<file path="config.mk">
export PLATFORM = ihp-sg13g2
export DESIGN_NAME = time_set_ctrl
export DESIGN_NICKNAME = d
export VERILOG_FILES = /design/src/rtl/time_set_ctrl.sv
export SDC_FILE = /design/constraint.sdc
export NUM_CORES = 1
export LEC_CHECK = 0
export ABC_AREA = 1
export BUFFER_PORTS_ARGS = -buffer_cell sg13g2_buf_2
export CORE_ASPECT_RATIO = 0.8
export CORE_MARGIN = 20
export CORE_UTILIZATION = 50
export DETAILED_ROUTE_END_ITERATION = 10
export GPL_ROUTABILITY_DRIVEN = 0
export PLACE_DENSITY_LB_ADDON = 0.25
export SLEW_MARGIN = 10
export SYNTH_ARGS = -nofsm -noshare
export SYNTH_HDL_FRONTEND = slang
export SYNTH_SLANG_ARGS = --single-unit
</file>
<file path="constraint.sdc">
create_clock -name Clk -period 1.85 [get_ports Clk]
set_input_delay 0.37 -clock Clk [delete_from_list [all_inputs] [get_ports Clk]]
set_output_delay 0.37 -clock Clk [all_outputs]
set_load 0.05 [all_outputs]
</file>
<file path="src/rtl/time_set_ctrl.sv">
// time_set_ctrl: debounced MODE/INC buttons step run/set-hours/set-minutes and load next time into digit counters
module time_set_ctrl #(
    parameter int DB_CYCLES = 20000,
    parameter int CNT_W     = 16
) (
    input  logic       Clk,
    input  logic       Clr,
    input  logic       Btn_Mode,
    input  logic       Btn_Inc,
    input  logic [3:0] Hr_T,
    input  logic [3:0] Hr_U,
    input  logic [3:0] Min_T,
    input  logic [3:0] Min_U,
    output logic [3:0] Load,
    output logic [3:0] Dat_HT,
    output logic [3:0] Dat_HU,
    output logic [3:0] Dat_MT,
    output logic [3:0] Dat_MU,
    output logic       Setting,
    output logic [1:0] Field
);
    localparam logic [1:0] RUN     = 2'b00;
    localparam logic [1:0] SET_HR  = 2'b01;
    localparam logic [1:0] SET_MIN = 2'b10;
    localparam logic [CNT_W-1:0] DB = CNT_W'(DB_CYCLES);

    // bit 1 = mode button, bit 0 = inc button
    logic [1:0] sync1_q, sync2_q, lvl_q, lvl_d, lvl_dly_q, press;
    logic [CNT_W-1:0] cnt_q [2];
    logic [CNT_W-1:0] cnt_d [2];
    logic [1:0] state_q, state_d;
    logic [3:0] load_q, load_d, dat_ht_q, dat_ht_d, dat_hu_q, dat_hu_d, dat_mt_q, dat_mt_d, dat_mu_q, dat_mu_d;
    logic       h_ok, m_ok, inc_go;
    logic [4:0] h_sum, h_nxt;
    logic [5:0] m_sum, m_nxt;

    always_comb begin
        for (int b = 0; b < 2; b++) begin
            lvl_d[b] = lvl_q[b];
            cnt_d[b] = '0;
            if (sync2_q[b] != lvl_q[b]) begin
                if (cnt_q[b] == DB) lvl_d[b] = ~lvl_q[b];
                else cnt_d[b] = cnt_q[b] + 1'b1;
            end
        end
    end

    assign press = lvl_q & ~lvl_dly_q;

    // out-of-range digits restart the field at 00
    always_comb begin
        h_ok  = Hr_T <= 4'd2 && Hr_U <= 4'd9 && !(Hr_T == 4'd2 && Hr_U > 4'd3);
        m_ok  = Min_T <= 4'd5 && Min_U <= 4'd9;
        h_sum = 5'(Hr_T) * 5'd10 + 5'(Hr_U) + 5'd1;
        m_sum = 6'(Min_T) * 6'd10 + 6'(Min_U) + 6'd1;
        h_nxt = (!h_ok || h_sum == 5'd24) ? 5'd0 : h_sum;
        m_nxt = (!m_ok || m_sum == 6'd60) ? 6'd0 : m_sum;
    end

    always_comb begin
        inc_go   = press[0] & ~press[1];
        state_d  = press[1] ? (state_q == SET_MIN ? RUN : state_q + 2'd1) : state_q;
        load_d   = !inc_go ? 4'b0000 : state_q == SET_HR ? 4'b1100 : state_q == SET_MIN ? 4'b0011 : 4'b0000;
        dat_ht_d = load_d[3] ? 4'(h_nxt / 5'd10) : dat_ht_q;
        dat_hu_d = load_d[2] ? 4'(h_nxt % 5'd10) : dat_hu_q;
        dat_mt_d = load_d[1] ? 4'(m_nxt / 6'd10) : dat_mt_q;
        dat_mu_d = load_d[0] ? 4'(m_nxt % 6'd10) : dat_mu_q;
    end

    always_ff @(posedge Clk or negedge Clr) begin
        if (!Clr) begin
            sync1_q   <= '0;
            sync2_q   <= '0;
            lvl_q     <= '0;
            lvl_dly_q <= '0;
            cnt_q     <= '{default: '0};
            state_q   <= RUN;
            load_q    <= '0;
            dat_ht_q  <= '0;
            dat_hu_q  <= '0;
            dat_mt_q  <= '0;
            dat_mu_q  <= '0;
        end else begin
            sync1_q   <= {Btn_Mode, Btn_Inc};
            sync2_q   <= sync1_q;
            lvl_q     <= lvl_d;
            lvl_dly_q <= lvl_q;
            cnt_q     <= cnt_d;
            state_q   <= state_d;
            load_q    <= load_d;
            dat_ht_q  <= dat_ht_d;
            dat_hu_q  <= dat_hu_d;
            dat_mt_q  <= dat_mt_d;
            dat_mu_q  <= dat_mu_d;
        end
    end

    assign Load    = load_q;
    assign Dat_HT  = dat_ht_q;
    assign Dat_HU  = dat_hu_q;
    assign Dat_MT  = dat_mt_q;
    assign Dat_MU  = dat_mu_q;
    assign Field   = state_q;
    assign Setting = state_q != RUN;
endmodule

</file>
After elaboration in Yosys (flattened, before gate mapping)
Cells that the tools add are included.

Input bits: 20. Output and inout bits: 23. Flip-flop bits (word level): 62. Word-level logic and storage cells: 68.

Divide/modulo/power cells: 4. Multiplexer cells: 10. $mul: 2. Magnitude comparators: 5. Bitwise operators: 6. Reductions and logical operators: 12. Equality and inequality tests: 9. $add $sub $neg: 7.

Operators by type and width (count): two-way mux 16 bit (4); adder 16 x 1 -> 16 bit, second input constant (2); == test 16 x 15 -> 1 bit, second input constant (2); less-or-equal comparator 4 bit, second input constant (2); two-way mux 4 bit (2); adder 6 x 1 -> 6 bit, second input constant (1); adder 6 x 4 -> 6 bit (1); divider 6 x 4 -> 6 bit, second input constant (1); == test 6 bit, second input constant (1); modulo 6 x 4 -> 6 bit, second input constant (1); two-way mux 6 bit (1); adder 5 x 1 -> 5 bit, second input constant (1); adder 5 x 4 -> 5 bit (1); divider 5 x 4 -> 5 bit, second input constant (1); == test 5 bit, second input constant (1); modulo 5 x 4 -> 5 bit, second input constant (1); multiplier 4 x 3 -> 5 bit, second input constant (1); two-way mux 5 bit (1); == test 4 x 2 -> 1 bit, second input constant (1); greater-than comparator 4 x 2 -> 1 bit, second input constant (1); less-or-equal comparator 4 x 2 -> 1 bit, second input constant (1); less-or-equal comparator 4 x 3 -> 1 bit, second input constant (1); logical AND 1 bit (4); multiplier 4 x 3 -> 4 bit, second input constant (1); 13 further kinds (21).

Longest topological paths before layout
Gate-level depths: netlist of run 1.

Depth in word-level cells: 8. Depth in mapped cells: 23.

Worst setup path after synthesis of run 1
Ideal clock, no wire load.

Path kind: input to register. Start: input port Min_U[0]. End: register dat_mu_q[3], in the netlist Dat_MU[3]. Setup slack: 0.109 ns. Stages: 19. Arrival time: 1.610 ns. Library setup time: 0.131 ns. Data required time: 1.719 ns. Cells stage by stage: inv_1 o21ai_1 nand2_1 nand2_2 nand2_2 nand2_2 nand2_2 xnor2_1 nor2_2 nand2_1 nand3_1 nand2_2 nand3_1 nand2_2 nand2_1 nor2_1 nor2_2 nand3_1 o21ai_1.

Word-level cells in the longest chain between the ends: 6. Elaborated cells on any way between the ends: 9. Those cells by class: add/sub (2); div (1); order compare (1); eq/ne (1); mux (1); reduce/logical (3).

RTL lines: from (decl) (line 13) `input logic [3:0] Min_U,`; adder 6 x 4 -> 6 bit / less-or-equal comparator 4 bit (equally long branches) (line 55, 53); adder 6 x 1 -> 6 bit / logical AND 1 bit (equally long branches) (line 55, 53); == test 6 bit / zero test 1 bit (equally long branches) (line 57) `m_nxt = (!m_ok || m_sum == 6'd60) ? 6'd0 : m_sum;`; logical OR 1 bit (line 57); two-way mux 6 bit (*) (line 57); modulo 6 x 4 -> 6 bit (*) (line 67) `dat_mu_d = load_d[0] ? 4'(m_nxt % 6'd10) : dat_mu_q;`; to (signal assigned) (line 94) `dat_mu_q <= dat_mu_d;`; to (decl) (line 32) `logic [3:0] load_q, load_d, dat_ht_q, dat_ht_d, dat_hu_q, dat_hu_d, dat_mt_q, dat_mt_d, dat_mu_q, dat_mu_d;`.

Mark *: on every way between the ends. The rest lies on a longest branch, timed or not. A chain may end at the register's enable or synchronous reset.

==> impl_metrics.ini, run 1 <==
[pwr]
pwr_density_cell_nw_per_um2 = 447.1
vdd_ir_drop_max_v = 0.008632
leakagePower_nw = 282.8

[floorplan]
core_um2 = 10630
die_w_um = 157.5
num_rows = 24
taps = 0
start_util_pct = 52.02
die_area_um2 = 21120
die_h_um = 134.0
io_pins = 43

[synth]
synth_area_leader_cell = dfrbpq_1
yosys.cell_count.top_type = dfrbpq_1
yosysTopAreaCellShare_pct = 50.53
seq_area_frac_synth_pct = 50.53
syn_area_per_cell_um2 = 14.90
ys.flop_type = dfrbpq_1
synth_cell_types = 29
ys_warn_count = 1
netlist_area_um2 = 5527
ys_top_cells_by_count = dfrbpq_1 (57), nand2_1 (49), nor2_1 (46)
ys_ff_latch = 57
synth_cells = 371
synth_area_leaders = dfrbpq_1 (51%), nor3_1 (6.6%), nand2_1 (6.4%)

[sta]
finalCritPeriodShare_pct = 90.99
hold_viol_final = 0
slew_headroom_pct = 91.27
fmaxAchievable_mhz = 594.1
post-route-min-period_ns = 1.683
hold_slack_ns = 0.1308
drv_slew = 0
drv_fanout = 1
worst_slew_pin_slew_ns = 0.2189
skew_ns = 0.004400
setup_violations = 0
fin_ws_ns = 0.1667
rsz0062_at_grt = true

[drt]
drc = 0
dr.pass1.iters = 4
routed_via_density = 5.290
wl_mm = 8.880
ant_nets = 0
avgRoutedWirePerCell_um = 18.50
drt-initial-drc-count = 89
vias = 2539

[clock_network]
h-tree-depth = 4
insertion_delay_ns = 0.33
cts_made_buffers = 17
cts_hold_buf = 0
ctsRootBufferMaster = buf_4
cts_sinks = 57
clkTransAtPathRegs_ns = 0.03
cts_tree = built
clk_path_buf_depth = 2

[setup_path]
r2r-end = cnt_q[31]
worstPathArrival_ns = 1.89
crit_end = cnt_q[31]
crit_start = cnt_q[16]
timing.rr.start = cnt_q[16]
reg2regPathDepth = 23
path_max_fanout = 3
startpoint_type = register
path_class = reg -> reg
r2r_slack_ns = 0.17
critPathCaptureType = register
required_ns = 2.06

[run]
maxCapViolCount = 0

[layout]
final_nets = 495
num_antenna_cells = 0
n_fill_cell = 561
drive_gt1_share_pct = 23.33
syn2layout_area_growth_pct = 20.81

[global_routing]
antenna_found_initial = 0
overflow = 0
grt_pass1_wl_mm = 15.11
metal3_usage_pct = 10.40
use_metal4_pct = 0
grt_usage_pct = 6.197
grt-busiest-layer = Metal2
grt_max_degree = 17
grtUsagemetal2_pct = 14.86
first_global_vias = 2703

[place]
portBuffers = 39
dp_hpwl_mm = 6.978
post-place-ws_ns = -0.1173

[outcome]
violations = max-fanout violations
outcome = complete, but fails checks

[min_path]
hold_path_class = in -> reg
hold_path_depth = 1
[layout by cell type (no fill, tap or decap), drive strengths merged]
cell,instances
a21o,4
a22oi,1
nand2,67
inv,62
or2,1
buf,105
and2,2
nand3b,1
nand2b,7
nor2,55
tielo,3
xnor2,11
mux2,2
nor4,3
xor2,9
nand3,15
o21ai,11
nor3,40
a21oi,14
nand4,4
nor2b,6
dfrbpq,57
[worst max-delay path, cell delays in order (launching register included)]
cell and delay (ns):
dfrbpq_2 0.19, nand2_1 0.06, inv_2 0.04, nand2_1 0.06
inv_2 0.05, nand2_2 0.06, nor2_2 0.09, nand2_2 0.08
nor2b_2 0.08, nand2_2 0.07, nor2_2 0.08, nand2_1 0.07
inv_2 0.04, nand2_1 0.06, inv_2 0.04, nand2_1 0.06
inv_2 0.05, nand2_2 0.05, inv_2 0.04, nand2_1 0.06
inv_2 0.05, nand2_2 0.06, o21ai_1 0.10, a21oi_1 0.05
[layout make-up]
cell class	instances	area (um^2)	area share, %
multi-input cells	253	2397	35.90
inverters	55	321.1	4.810
clock inverters	7	38.10	0.5707
flip-flops and latches	57	2794	41.85
tie cells	3	21.77	0.3261
clock buffers	17	391.9	5.870
repair buffers	88	713.1	10.68
[cell families after synthesis]
group	Yosys count	share of synthesized area (%)
compound gates	30	5.416
xor+xnor	20	5.253
buf+inv	60	6.435
flops	57	50.53
mux	2	0.6566
other cells	1	0.1313
simple gates	201	31.58
[per-stage QoR]
step	area, um^2	power (mW)	std cells	util, %	setup TNS, ns
2_1_floorplan	5541	1.877	373	-	0
3_3_place_gp	6160	1.973	448	57.97	-0.1407
3_5_place_dp	6160	1.979	448	57.97	-0.3790
4_1_cts	6590	3.007	472	62.02	0
5_1_grt	6677	3.095	480	62.84	-0.09179
6_report	6677	2.986	480	62.84	0
[metal layers]
layer | vias to the layer above | part of all wire [%] | wire length (um)
Metal3 | 20 | 43 | 3788
Metal2 | 1084 | 56 | 5006
Metal4 | 0 | 0.96 | 85
Metal5 | - | 0 | 0
Metal1 | 1435 | - | -
[where the power goes]
group | total (mW) | switching [mW] | internal [mW]
Combinational | 0.280 | 0.174 | 0.106
Sequential | 1.69 | 0.00878 | 1.68
Clock | 1.02 | 0.358 | 0.661
Total | 2.99 | 0.541 | 2.44
[state kept, by name, summed over array words and instances, names as in the netlist, 3 cells and up]
register / cells
Dat_MT: 3
Dat_MU: 4
cnt_q: 32
Dat_HU: 4
[worst min-delay path by stage]
stage	start	to	slack (ns)
6_report	Btn_Inc	sync1_q[0]	0.13
5_1_grt	Btn_Inc	sync1_q[0]	0.1
4_1_cts	Btn_Inc	sync1_q[0]	0.12
3_5_place_dp	sync1_q[1]	sync2_q[1]	0.19
3_3_place_gp	sync1_q[1]	sync2_q[1]	0.19
2_1_floorplan	sync1_q[0]	sync2_q[0]	0.18
[timing repair]
action,in CTS,in global routing
setup buffers,0,8
resized for setup,0,9
endpoints found under the setup margin,0,5
hold endpoints to repair,0,0
Note: power is estimated with default switching activity, not from simulation.
==> run 2, diff against run 1 <==
Settings changed: BUFFER_PORTS_ARGS -buffer_cell sg13g2_buf_2 to default, DONT_BUFFER_PORTS from default to 1, TNS_END_PERCENT from default to 5.
==> impl_metrics.ini, run 2 (synthesis gave the netlist of run 1 again) <==
[global_routing]
use_metal4_pct = 0
grt_usage_pct = 5.747
metal3_usage_pct = 9.875
overflow = 0
first_global_vias = 2442
grtUsagemetal2_pct = 13.48
grt_max_degree = 58
antenna_found_initial = 0
grt_pass1_wl_mm = 13.72
grt-busiest-layer = Metal2

[floorplan]
die_h_um = 134.0
die_w_um = 157.5
io_pins = 43
num_rows = 24
die_area_um2 = 21120
core_um2 = 10630
taps = 0
start_util_pct = 52.02

[setup_path]
crit_start = cnt_q[0]
r2r-end = cnt_q[15]
critPathCaptureType = register
required_ns = 2.04
r2r_slack_ns = 0.17
critPathTopFamily = simple AND/OR/NAND/NOR gates
path_class = reg -> reg
worstPathArrival_ns = 1.87
critical_path_buf_inv_count = 4
slowest_delay_ns = 0.20
timing.rr.start = cnt_q[0]
cpMostUsedCell = nand2_2
crit_chain = nand2_1, inv_1, nand2_1, inv_2, nand2_2, nor2_2, nand2_2, nor2b_2, nand2_2, nor2_2, nand2_1, inv_2, nand2_1, inv_1, nand2_2, nor2_2, nand2_2, nor2b_2, nor2_1, nor3_1
path_max_fanout = 3
reg2regPathDepth = 20
crit_slowest_cell = dfrbpq_1
startpoint_type = register

[layout]
final_cell_area_um2 = 6069
num_antenna_cells = 0
syn2layout_area_growth_pct = 9.816
largest_register_ffs = 32
regMostFlops = cnt_q
final_nets = 421
final_cell_mix = dfrbpq_1 (56), inv_1 (50), nor2_1 (46), nand2_1 (42), nor3_1 (40)
drive_gt1_share_pct = 17.73
layout_commonest_cell = dfrbpq_1

[sta]
drv_slew = 0
post-route-min-period_ns = 1.677
slew_headroom_pct = 83.19
hold_viol_final = 0
rsz0062_at_grt = false
skew_ns = 0.007707
fmaxAchievable_mhz = 596.4
finalCritPeriodShare_pct = 90.63
tns_ns = 0
drv_fanout = 1
worst_slew_pin_slew_ns = 0.4215
setup_violations = 0

[clock_network]
insertion_delay_ns = 0.33
cts_sinks = 57
cts_made_buffers = 17
clk_path_buf_depth = 2
cts_tree = built
clkTransAtPathRegs_ns = 0.03
h-tree-depth = 4
ctsRootBufferMaster = buf_4

[min_path]
hold_path_class = in -> reg
hold_path_depth = 0
hold_end = sync1_q[0]
hold_path_startpoint = Btn_Inc

[drt]
dr.pass1.iters = 4
wl_metal4_um = 121
avgRoutedWirePerCell_um = 20.26
vias = 2357
wl_mm = 8.224
routed_via_density = 5.805
ant_nets = 0
drt-initial-drc-count = 127
wl_metal2_mm = 4.390
wl_metal3_mm = 3.712
drc = 0

[pwr]
pwr_density_cell_nw_per_um2 = 482.2
leakagePower_nw = 313.6
power_mw = 2.926
vdd_ir_drop_max_v = 0.006268

[outcome]
outcome = complete, but fails checks
violations = max-fanout violations

[place]
portBuffers = 0
placed_cell_area_um2 = 5563
dp_hpwl_mm = 6.176

[run]
maxCapViolCount = 0
## run 2: what timing repair did
action                                 CTS  global route
setup buffers                            0             6
gates resized for setup                  0            10
hold buffers                             0             0
endpoints found under the hold margin    0             0
setup endpoints to repair                0             4
## run 2: report_power, final
group / internal (mW) / switching [mW]
Clock: 0.661 / 0.367
Sequential: 1.68 / 0.0327
Combinational: 0.0692 / 0.118
## run 2: layout make-up
type                       instances  area, um^2
fill                             586        4556
timing repair buffer              14       101.6
tie                                3       21.77
inverter                          55       321.1
sequential                        57        2794
clock inverter                     7       38.10
clock buffer                      17       391.9
multi-input combinational        253        2400
## run 2: worst max path at each step
stage           endpoint  slack, ns  cells past startpoint
6_report       cnt_q[15]       0.17                     20
2_1_floorplan  Dat_MU[3]       0.11                     19
5_1_grt        cnt_q[15]       0.01                     20
3_5_place_dp   Dat_MU[2]      -0.08                     18
4_1_cts        cnt_q[15]       0.07                     20
3_3_place_gp   Dat_MU[1]       0.05                     12
## run 2: per-stage QoR
step | setup slack, ns | hold WS (ns) | utilization, % | std cells
floorplan | 0.1091 | 0.1836 | - | 373
global placement | 0.05321 | 0.1872 | 52.36 | 376
detailed placement | -0.08179 | 0.1879 | 52.36 | 376
CTS | 0.06616 | 0.05305 | 56.40 | 400
global route | 0.01275 | 0.02622 | 57.12 | 406
finish | 0.1733 | 0.06729 | 57.12 | 406
## run 2: layer usage
metal / vias up / part of all wire, %
Metal1: 1289 / -
Metal2: 1037 / 53
Metal3: 31 / 45
Metal4: 0 / 1.5
Metal5: - / 0
